## src/rtl/regfile_wrback.sv

```systemverilog
// regfile_wrback: register-file writeback arbiter; the pipeline write beats a long-latency response FIFO, with starvation hold.
// Optional busy scoreboard enabled by defining WB_SCOREBOARD_EN.
module regfile_wrback #(
  parameter int FIFO_DEPTH = 2,
  parameter int STARVE_LIM = 4
) (
  input  logic        clk,
  input  logic        cpurst_n,
  input  logic        mem2wb_wr_reg,
  input  logic [4:0]  mem2wb_wr_regindex,
  input  logic [31:0] mem2wb_wr_wdata,
  input  logic        lsu_rsp_valid,
  input  logic [4:0]  lsu_rsp_regindex,
  input  logic [31:0] lsu_rsp_wdata,
  output logic        lsu_rsp_ready,
  input  logic        issue_lng_valid,
  input  logic [4:0]  issue_lng_regindex,
  input  logic [4:0]  rs1_addr,
  input  logic [4:0]  rs2_addr,
  input  logic [4:0]  rs3_addr,
  output logic        rs1_busy,
  output logic        rs2_busy,
  output logic        rs3_busy,
  output logic        wb_hold,
  output logic        wb2regfile_wr_reg,
  output logic [4:0]  wb2regfile_wr_regindex,
  output logic [31:0] wb2regfile_wr_wdata
);
  localparam int AW = $clog2(FIFO_DEPTH);
  logic [36:0]   mem [FIFO_DEPTH];
  logic [AW-1:0] wr_ptr, rd_ptr;
  logic [AW:0]   count;
  logic [2:0]    starve;
  logic          empty, full, push, pop, sel_mem, fifo_wr;
  assign empty = count == '0;
  assign full = count == (AW+1)'(FIFO_DEPTH);
  assign lsu_rsp_ready = !full;
  assign push = lsu_rsp_valid && !full && |lsu_rsp_regindex;
  assign sel_mem = mem2wb_wr_reg && |mem2wb_wr_regindex;
  assign pop = !sel_mem && !empty;
  always_ff @(posedge clk)
    if (push) mem[wr_ptr] <= {lsu_rsp_regindex, lsu_rsp_wdata};
  always_ff @(posedge clk or negedge cpurst_n) begin
    if (!cpurst_n) begin
      wr_ptr <= '0;
      rd_ptr <= '0;
      count <= '0;
      starve <= '0;
      wb_hold <= 1'b0;
      fifo_wr <= 1'b0;
      wb2regfile_wr_reg <= 1'b0;
      wb2regfile_wr_regindex <= '0;
      wb2regfile_wr_wdata <= '0;
    end else begin
      wr_ptr <= wr_ptr + AW'(push);
      rd_ptr <= rd_ptr + AW'(pop);
      count <= count + (AW+1)'(push) - (AW+1)'(pop);
      wb2regfile_wr_reg <= sel_mem || pop;
      fifo_wr <= pop;
      if (sel_mem) {wb2regfile_wr_regindex, wb2regfile_wr_wdata} <= {mem2wb_wr_regindex, mem2wb_wr_wdata};
      else if (pop) {wb2regfile_wr_regindex, wb2regfile_wr_wdata} <= mem[rd_ptr];
      // counter saturates if upstream ignores the hold
      if (empty || pop) starve <= '0;
      else if (sel_mem && starve != 3'd7) starve <= starve + 3'd1;
      if (pop) wb_hold <= 1'b0;
      else if (!empty && sel_mem && starve >= 3'(STARVE_LIM - 1)) wb_hold <= 1'b1;
    end
  end
`ifdef WB_SCOREBOARD_EN
  logic [31:0] pending, clr_mask, set_mask;
  // clear after the FIFO result reaches the regfile; a same-cycle issue re-sets the bit
  assign clr_mask = fifo_wr ? 32'd1 << wb2regfile_wr_regindex : '0;
  assign set_mask = issue_lng_valid ? 32'd1 << issue_lng_regindex : '0;
  always_ff @(posedge clk or negedge cpurst_n)
    if (!cpurst_n) pending <= '0;
    else pending <= ((pending & ~clr_mask) | set_mask) & ~32'd1;
  assign rs1_busy = pending[rs1_addr];
  assign rs2_busy = pending[rs2_addr];
  assign rs3_busy = pending[rs3_addr];
`else
  logic unused_ok;
  assign unused_ok = ^{fifo_wr, issue_lng_valid, issue_lng_regindex, rs1_addr, rs2_addr, rs3_addr};
  assign rs1_busy = 1'b0;
  assign rs2_busy = 1'b0;
  assign rs3_busy = 1'b0;
`endif
endmodule
```

## config.mk

```make
export PLATFORM = asap7
export DESIGN_NAME = regfile_wrback
export DESIGN_NICKNAME = d
export VERILOG_FILES = /design/src/rtl/regfile_wrback.sv
export SDC_FILE = /design/constraint.sdc
export NUM_CORES = 1
export LEC_CHECK = 0
export BUFFER_PORTS_ARGS = -buffer_cell BUFx2_ASAP7_75t_R
export CAP_MARGIN = 20
export CORE_ASPECT_RATIO = 0.6
export CORE_MARGIN = 1
export CORE_UTILIZATION = 40
export CORNER = BC
export CTS_CLUSTER_SIZE = 25
export DETAILED_ROUTE_END_ITERATION = 8
export PLACE_DENSITY = 0.74
export SLEW_MARGIN = 20
export SYNTH_ARGS = -nofsm -noshare
export SYNTH_HDL_FRONTEND = slang
export SYNTH_SLANG_ARGS = --single-unit
```

## constraint.sdc

```tcl
# times in ps, capacitances in fF
create_clock -name clk -period 160 [get_ports clk]
set_input_delay 8 -clock clk [delete_from_list [all_inputs] [get_ports clk]]
set_output_delay 8 -clock clk [all_outputs]
set_load 0.5 [all_outputs]
```

### Word-level counts from Yosys, hierarchy flattened

Memories as Yosys holds them, arrays and structs flattened.
Cells that the tools add are included.

* bits in registers: 46
* bits in writable memories: 74
* input port bits: 99
* output and inout bits: 43
* logic and storage cells: 45
* memories kept: 1

* add/subtract/negate cells: 5
* magnitude comparators: 1
* equal/unequal tests: 2
* multiplexer cells: 10
* reduce and logical (&&, ||, !) cells: 18

Memories
* mem: words 2, bits a word 37, rd ports 1, clocked after memory_dff 0, write ports 1, line 30 `logic [36:0] mem [FIFO_DEPTH];`

Operator list (count)
* $mux 32: 2
* $mux 5: 2
* $reduce_or 5->1: 2
* $logic_and 1x1->1: 7
* $mux 3: 2
* $reduce_bool 2->1: 3
* $mux 1: 4
* $add 3x1->3 const B: 1
* $ge 3x2->1 const B: 1
* $logic_not 1->1: 3
* $ne 3x3->1 const B: 1
* $add 1x1->1: 2
* $add 2x1->2: 1
* $eq 2x2->1 const B: 1
* $logic_not 2->1: 1
* $logic_or 1x1->1: 2
* $sub 2x1->2: 1

### Logic depth before layout (Yosys ltp)

Gate-level depths: netlist (run 1).

* depth in word-level cells: 6
* mapped depth: 7
* gate-level depth less buffers: 4

### Least setup slack after synthesis (run 1)

No wires, ideal clock.

* path type: register to register
* start: register count[0]
* end: memory mem[0][0]
* setup time: 15.1 ps
* data arrival time: 162.7 ps
* required time: 144.9 ps
* slack: -17.8 ps
* cell stages (with the launch flop): 8
* path buffers: 3
* clock period less this slack: 177.8 ps
* cells stage by stage: DFFASRHQNx1 > INVx1 > OA211x2 > BUFx6f > BUFx12f > BUFx6f > AND3x1 > AO21x2

* cells in the longest elaborated chain, start to end: 6

Ends and longest elaborated chain
* start, declared: line 32 `logic [AW:0] count;`
* start signal, assigned: line 57 `count <= count + (AW+1)'(push) - (AW+1)'(pop);`
* $eq 2x2->1: line 36 `assign full = count == (AW+1)'(FIFO_DEPTH);`
* $logic_not 1->1: line 38 `assign push = lsu_rsp_valid && !full && |lsu_rsp_regindex;`
* $logic_and 1x1->1 (2 in a row): line 38
* $mux 1: line 42 `if (push) mem[wr_ptr] <= {lsu_rsp_regindex, lsu_rsp_wdata};`
* $mux 1 (implied by the code): line 42
* end, declared: line 30

Every way passes these cells.

### Worst setup path after layout (run 1)

* start: register count[1]
* end: memory mem[0][25]

The elaborated chain is that of the path after synthesis.

==> results_dict.tcl, run 1 <==
set metrics [dict create \
    p_leak_uw 0.0709 \
    grt_max_degree 29 \
    routedWlPerCell_um 1.98 \
    cp_data_arrival_time_ps 231 \
    final_nets 1181 \
    grt_usage 0.0980 \
    antenna_cells 0 \
    vias 7717 \
    r2r_end "mem[0][25]" \
    cp-startpoint "count[1]" \
    reg.largest.list "mem (74), wb2regfile_wr_wdata (32), wb2regfile_wr_regindex (5)" \
    yosys_warnings 1 \
    fmax_ghz 5.57 \
    p_per_area_mw_per_mm2 49600 \
    cts_root_buf "BUFx4" \
    rsz0062_at_grt "yes" \
    numCtsBuffers 17 \
    power_uw 6170 \
    post_synth_xor_area_fraction 0.00388 \
    multi_input_area_um2 33.8 \
    whs_ps 3.11 \
    tritoncts "done" \
    syn_inst 622 \
    core-area_um2 200 \
    synth-simple-area-share 0.141 \
    required_ps 211 \
    hold_viol_final 0 \
    yosys_most_used_dff "DFFHQNx1" \
    drv_cap 0 \
    p_int_uw 4190 \
    crit_path_start_kind "register" \
    drc 0 \
    grt-ovfl-total 0 \
    gp_congestion 0.556 \
    switching_share 0.322 \
    regMostFlops "mem" \
    final_core_util 0.623 \
    ant_nets 0 \
    r2r_setup_slack_ps -20 \
    power_frac_comb 0.447 \
    ir_drop_uv 17500 \
    outcome "finished with violations" \
    synth_compound_area_frac 0.263 \
    clkTransAtPathRegs_ps 12 \
    path_class "register to register" \
    fill_cells 917 \
    synth_cell_types 28 \
    reg2regPathDepth 5 \
    setup_viol 114 \
    die_h_um 13.1 \
    drt_wl_total_um 2320 \
    drive_gt1_frac 0.565 \
    port_buffers 117 \
    p_sw_uw 1990 \
    ios 142 \
    grt_pass1_wl_um 3390 \
    clock_latency_ps 61 \
    syn_avg_cell_area_um2 0.133 \
    hpwl_um 1340 \
    maxSlewViolCount 0 \
    ctsLongestPathBuffers 2 \
    synth-adder-area-share 0 \
    cts_num_sinks 120 \
    critical_path.max_fanout 8 \
    ys_seq_area_frac 0.472 \
    dp_slack_ps -16.3 \
    dr.pass1.iters 4 \
    seqPwrFrac 0.352 \
    synth_comb_area_leader "compound AO/OA/AOI/OAI gates" \
    largest_reg_flops 74 \
    setup_slack_ps -19.5 \
    skew_ps 3.53 \
    placementRows 40 \
    yosysTopAreaCell "DFFHQNx1" \
    die_area_um2 270 \
    crit_end "mem[0][25]" \
    clkPwrFrac 0.201 \
    ys_top_cells_by_area "DFFHQNx1, DFFASRHQNx1, AND3x1" \
    areaGrowthSynthToFinish_pct 50.7 \
    yosys.area.top_type_share 0.261 \
    syn-cell-area_um2 82.7 \
    die_w_um 20.6 \
    ff_latch_area_um2 39.0 \
    fin_crit_sh 1.12 \
    cts_max_level 4 \
    relSlewSlack 0.703 \
    r2r-start "count[1]" \
    async_flop_share 0.383 \
    vias_per_cell 6.57 \
    failed_checks "setup timing" \
    worstHoldPathType "input port to asynchronous set/reset pin" \
    period_needed_ps 180 \
    first_global_vias 6670 \
    ys_ff_latch 120 \
    drtIter0Drc 247 \
    tightest_slew_ps 94.9 \
    worstSetupEndpointType "register" \
    initial_core_util 0.413 \
]
==> stage by stage <==
step           cell area [um2]  instances  setup TNS (ps)
2_1_floorplan             84.9        669           -1086
3_3_place_gp              95.3        851            -997
3_5_place_dp              95.3        851           -1223
4_1_cts                    118       1090            -964
5_1_grt                    125       1175           -1932
6_report                   125       1175           -1546
==> repair_timing <==
action,4_1_cts,5_1_grt
endpoints found under the hold margin,160,45
endpoints found under the setup margin,113,115
pin swaps,79,6
setup buffers,8,2
cloned,17,1
hold buffers,182,83
gates resized for setup,58,3
==> power groups by stage <==
stage / registers [uW] / clock network, uW / logic, uW
final: 2170 / 1240 / 2760
after global routing: 2190 / 1290 / 2880
after CTS: 2170 / 1240 / 2670
after detailed placement: 2200 / 0 / 2380
after global placement: 2200 / 0 / 2370
after floorplan: 2180 / 0 / 1970
==> how the worst min path moves through the flow <==
stage,to,cells after the start,from,slack (ps)
after floorplan,count[0],0,cpurst_n,-9
after global placement,wb2regfile_wr_wdata[0],2,mem2wb_wr_wdata[0],24
after detailed placement,wb2regfile_wr_regindex[3],2,mem2wb_wr_regindex[3],24
after CTS,wb2regfile_wr_regindex[3],2,mem2wb_wr_reg,-19
after global routing,mem[1][8],6,lsu_rsp_wdata[8],3
final,wb2regfile_wr_reg,6,cpurst_n,3
==> kinds of logic (layout without fill, tap and decap cells) <==
kind of cell	count (synthesis)	count (layout)
compound gates	196	196
buf+inv	172	598
simple gates	130	130
flops	120	120
other cells	2	49
xor+xnor	2	2
==> routing by layer <==
layer,global-route usage,vias to the layer above,wire (um)
M5,0.0263,0,73
M7,0,-,0
M2,0.246,4052,882
M1,-,2968,-
M6,0,0,0
M3,0.181,616,1070
M4,0.0287,81,291
==> cells in the mapped netlist (4+ instances only) <==
library cell  instances
OA21x2               38
AND2x2                4
DFFHQNx1             74
BUFx3                 8
OA211x2              39
AO21x2               50
AO221x1              35
NAND2x1              41
DFFASRHQNx1          46
INVx1               118
BUFx2                39
BUFx6f                6
AND3x1               76
AO21x1               30
==> cell type report <==
type                    instances  area share
multi-input cells             328       0.271
clock buffers                  19      0.0298
tie cells                      49      0.0172
well taps                      80      0.0187
flip-flops and latches        120       0.313
inverters                     118      0.0415
clock inverters                13     0.00936
repair buffers                448       0.299
==> cell usage in the layout, fill, tap and decap left out, types with 4 or more instances in the layout <==
master and instances:
BUFx12f 11, AND2x2 4, NAND2x1 40, OA211x2 39, INVx1 117, INVx3 5, BUFx6f 29, BUFx3 27
BUFx2 381, AO21x2 51, AND3x1 76, DFFHQNx1 74, AO21x1 29, TIEHIx1 46, DFFASRHQNx1 46, OA21x2 38
BUFx10 16, AO221x1 35
==> worst max-delay path: stages (launching register included) <==
cell and delay (ps):
DFFASRHQNx1 53, OA211x2 32, BUFx6f 17, NAND2x2 24, BUFx6f 22, AO21x2 15
No activity file was read; power rests on OpenSTA's default activity.
==> run 2, diff against run 1 <==
Settings changed: CTS_CLUSTER_SIZE 25 to 20, PLACE_DENSITY 0.74 to 0.65.
==> results_dict.tcl, run 2 (synthesis gave the netlist of run 1 again) <==
set metrics [dict create \
    outcome "finished with violations" \
    failed_checks "setup timing" \
    ir_drop_uv 15900 \
    mostFrequentLayoutCell "BUFx2" \
    clkTransAtPathRegs_ps 10 \
    ios 142 \
    cts_max_level 4 \
    period_needed_ps 174 \
    tritoncts "done" \
    placementRows 40 \
    worstSetupEndpointType "register" \
    gp_congestion 0.558 \
    skew_ps 3.06 \
    cp.depth 5 \
    ant_nets 0 \
    areaGrowthSynthToFinish_pct 48.6 \
    hold_depth 5 \
    dp.cells 849 \
    path_class "register to register" \
    crit_family "compound AO/OA/AOI/OAI gates" \
    p_per_area_mw_per_mm2 51500 \
    grt_usage 0.101 \
    drtIter0Drc 254 \
    hold_viol_final 0 \
    final_nets 1170 \
    tightest_slew_ps 77.0 \
    antenna_cells 0 \
    numCtsBuffers 17 \
    fin_setup_tns_ps -976 \
    setup_slack_ps -14.1 \
    cp_cell_sequence "BUFx3 > OA211x2 > BUFx12f > AND3x1 > AO21x2" \
    maxSlewViolCount 0 \
    grt-ovfl-total 0 \
    grt_max_degree 40 \
    routedWlPerCell_um 2.05 \
    dr.pass1.iters 4 \
    slowest_stage "DFFASRHQNx1" \
    regMostFlops "mem" \
    relSlewSlack 0.760 \
    cts_num_sinks 120 \
    port_buffers 117 \
    ctsLongestPathBuffers 2 \
    die_area_um2 270 \
    grt_pass1_wl_um 3520 \
    die_h_um 13.1 \
    drive_gt1_frac 0.564 \
    drc 0 \
    drt_wl_total_um 2390 \
    final_cell_count_no_fill 1164 \
    hpwl_um 1420 \
    drv_cap 0 \
    crit_path_max_incr_delay_ps 44 \
    critPathBufInv 2 \
    critical_path.max_fanout 32 \
    crit_path_start_kind "register" \
    required_ps 216 \
    fmax_ghz 5.74 \
    p_leak_uw 0.0691 \
    whs_ps 2.99 \
    vias 7741 \
    cp_data_arrival_time_ps 230 \
    vias_per_cell 6.65 \
    rsz0062_at_grt "yes" \
    largest_reg_flops 74 \
    clock_latency_ps 61 \
    die_w_um 20.6 \
    setup_viol 114 \
    worstHoldPathType "input port to register" \
    core-area_um2 200 \
    initial_core_util 0.413 \
    final_cell_mix "BUFx2, INVx1, AND3x1, DFFHQNx1, AO21x2" \
    reg2regPathDepth 5 \
    cts_root_buf "BUFx4" \
    first_global_vias 7136 \
    reg.largest.list "mem (74), wb2regfile_wr_wdata (32), wb2regfile_wr_regindex (5)" \
    fin_crit_sh 1.09 \
]
[run 2: cell count changes in the layout (fill, tap and decap cells not counted), moves of 3 or more]
cell     change
BUFx6f       -9
BUFx12f      -7
BUFx2        +6
BUFx4f       +4
BUFx8        +3
INVx5        -3
[run 2: area by class of cell]
type	instances	area, um2
clock buffers	28	5.25
tie cells	49	2.14
repair buffers	437	34.6
well taps	80	2.33
flip-flops and latches	120	39.0
multi-input cells	328	34.0
fillers	990	77.2
inverters	118	5.19
clock inverters	4	0.306
[run 2: timing repair]
action                                 in CTS  in global routing
hold buffers                              179                 86
setup endpoints to repair                  88                116
resized for setup                          31                 11
setup buffers                               6                  2
endpoints found under the hold margin     156                 47
cloned                                      6                  4
pin swaps                                  34                 13
[run 2: layer usage]
metal / part of all wire / routed length, um / up-vias / track usage
M1: - / - / 2946 / -
M2: 0.36 / 856 / 4053 / 0.243
M3: 0.48 / 1140 / 663 / 0.194
M4: 0.14 / 326 / 79 / 0.0311
M5: 0.028 / 68 / 0 / 0.0283
M6: 0 / 0 / 0 / 0
M7: 0 / 0 / - / 0
[run 2: path summary, 6_finish.rpt]
kind	startpoint	end	slack [ps]
max	count[1]	mem[0][16]	-14
min	lsu_rsp_valid	count[1]	3
max reg2reg	count[1]	mem[0][16]	-14
min reg2reg	wb_hold	wb_hold	43
max in group asynchronous	cpurst_n	wb2regfile_wr_wdata[16]	116
min in group asynchronous	cpurst_n	wb2regfile_wr_wdata[5]	11
[run 2: worst min-delay path, delay by kind of cell]
family,cells,cell delay (ps)
simple gates,2,24
buf+inv,2,24
compound gates,1,18
[run 2: report_power, final]
part / total (uW) / switching [uW] / internal (uW)
Sequential: 2170 / 227 / 1940
Clock: 1390 / 483 / 906
Combinational: 2760 / 1240 / 1520
[run 2: per-stage QoR]
| step | total power (uW) | worst slack, ps | util | instance area [um2] |
|---|---|---|---|---|
| finish | 6320 | -14.1 | 0.614 | 123 |
| CTS | 6190 | -8.32 | 0.578 | 116 |
| detailed placement | 4580 | -21.0 | 0.475 | 95.0 |
| global placement | 4550 | -19.0 | 0.475 | 95.0 |
| floorplan | 4150 | -17.6 | - | 84.9 |
| global route | 6510 | -18.6 | 0.614 | 123 |
==> run 3, diff against run 2 <==
Settings changed: PLACE_DENSITY 0.65 to default.
Clock period 160 ps to 180 ps, I/O delays scaled along.
==> results_dict.tcl, run 3 (synthesis gave the netlist of run 1 again) <==
set metrics [dict create \
    r2r_end "mem[0][25]" \
    worstHoldPathType "input port to register" \
    crit_path_max_incr_delay_ps 53 \
    p_per_area_mw_per_mm2 45300 \
    routedWlPerCell_um 1.93 \
    fin_setup_tns_ps 0 \
    cp_cell_sequence "OA211x2 > BUFx6f > AND3x1 > BUFx2 > AO21x2" \
    path_class "register to register" \
    areaGrowthSynthToFinish_pct 46.0 \
    mostFrequentLayoutCell "BUFx2" \
    placementRows 40 \
    hold_depth 5 \
    crit_path_start_kind "register" \
    clock_latency_ps 61 \
    cts_root_buf "BUFx4" \
    tritoncts "done" \
    grt_usage 0.0949 \
    initial_core_util 0.413 \
    cts_num_sinks 120 \
    vias 7623 \
    cts_max_level 4 \
    dr.pass1.iters 6 \
    hpwl_um 1320 \
    dp.cells 844 \
    outcome "finished clean" \
    dp_slack_ps 0.516 \
    vias_per_cell 6.60 \
    power_uw 5470 \
    die_area_um2 270 \
    m4_length_um 246 \
    core-area_um2 200 \
    clkTransAtPathRegs_ps 11 \
    port_buffers 117 \
    tightest_slew_ps 173 \
    final_nets 1161 \
    regMostFlops "mem" \
    drv_cap 0 \
    grt_max_degree 47 \
    relSlewSlack 0.460 \
    reg2regPathDepth 5 \
    die_w_um 20.6 \
    min_to "mem[0][35]" \
    reg.largest.list "mem (74), wb2regfile_wr_wdata (32), wb2regfile_wr_regindex (5)" \
    maxSlewViolCount 0 \
    antenna_cells 0 \
    period_needed_ps 176 \
    setup_slack_ps 4.16 \
    wl_m3_um 1040 \
    fin_crit_sh 0.977 \
    cp_data_arrival_time_ps 231 \
    first_global_vias 6843 \
    die_h_um 13.1 \
    ant_nets 0 \
    fmax_ghz 5.69 \
    grt_pass1_wl_um 3310 \
    ir_drop_uv 15700 \
    min_from "lsu_rsp_regindex[3]" \
    drt_wl_total_um 2230 \
    numCtsBuffers 17 \
    final_cell_mix "BUFx2, INVx1, AND3x1, DFFHQNx1, AO21x2" \
    r2r-start "count[1]" \
    hold_viol_final 0 \
    gp_congestion 0.545 \
    largest_reg_flops 74 \
    ctsLongestPathBuffers 2 \
    final_cell_count_no_fill 1155 \
    ios 142 \
    drtIter0Drc 215 \
    slowest_stage "DFFASRHQNx1" \
    p_leak_uw 0.0666 \
    required_ps 235 \
    grt-ovfl-total 0 \
    drc 0 \
    critical_path.max_fanout 29 \
    drive_gt1_frac 0.555 \
    r2r_setup_slack_ps 4 \
    skew_ps 3.56 \
    setup_viol 0 \
    worstSetupEndpointType "register" \
    drt-m2-wl_um 868 \
]
## run 3: cell types whose count changed in the layout (fill, tap and decap cells not counted), sizes merged
cell	previous run	this run
BUF	465	457
INV	122	121
## run 3: power breakdown
part           internal [uW]  switching (uW)  leakage [uW]
registers               1730             201        0.0170
logic                   1240            1040        0.0442
clock network            850             419       0.00533
## run 3: layout make-up
type | instances | area, um2
Fill cell | 987 | 79.3
Multi-Input combinational cell | 328 | 33.7
Inverter | 118 | 5.18
Tie cell | 49 | 2.14
Clock buffer | 29 | 5.51
Clock inverter | 3 | 0.233
Tap cell | 80 | 2.33
Timing Repair Buffer | 428 | 32.6
Sequential cell | 120 | 39.0
## run 3: metrics by stage
stage	utilization	hold slack, ps	cell area, um2
finish	0.603	2.31	121
global route	0.603	0.422	121
CTS	0.565	-26.7	113
detailed placement	0.472	25.3	94.5
global placement	0.472	25.1	94.5
floorplan	-	-7.90	84.7
## run 3: critical path: cells and delay by family, from the launching register on
family	cells	cell delay, ps
buffers and inverters	2	35
AOI/OAI and AO/OA	2	53
DFF	1	53
and+or+nand+nor	1	19
## run 3: repair_timing
| item | 4_1_cts | 5_1_grt |
|---|---|---|
| hold endpoints to repair | 160 | 60 |
| endpoints found under the setup margin | 0 | 5 |
| setup buffers | 0 | 2 |
| gates resized for setup | 0 | 3 |
| hold buffers | 176 | 101 |
## run 3: worst max path at each step
stage                                to  cells after the start                start
after floorplan               mem[0][0]                      7             count[0]
after global placement       mem[0][23]                      6  lsu_rsp_regindex[4]
after detailed placement      mem[0][6]                      6  lsu_rsp_regindex[4]
after CTS                 lsu_rsp_ready                      4             count[1]
after global routing      lsu_rsp_ready                      4             count[1]
final                        mem[0][25]                      5             count[1]
## run 3: per-layer routing
| layer | vias up | GRT usage | share of wire |
|---|---|---|---|
| M6 | 0 | 0.00203 | 0 |
| M2 | 4080 | 0.225 | 0.39 |
| M5 | 0 | 0.0305 | 0.033 |
| M1 | 2928 | - | - |
| M3 | 535 | 0.178 | 0.47 |
| M7 | - | 0.00126 | 0 |
| M4 | 80 | 0.0312 | 0.11 |
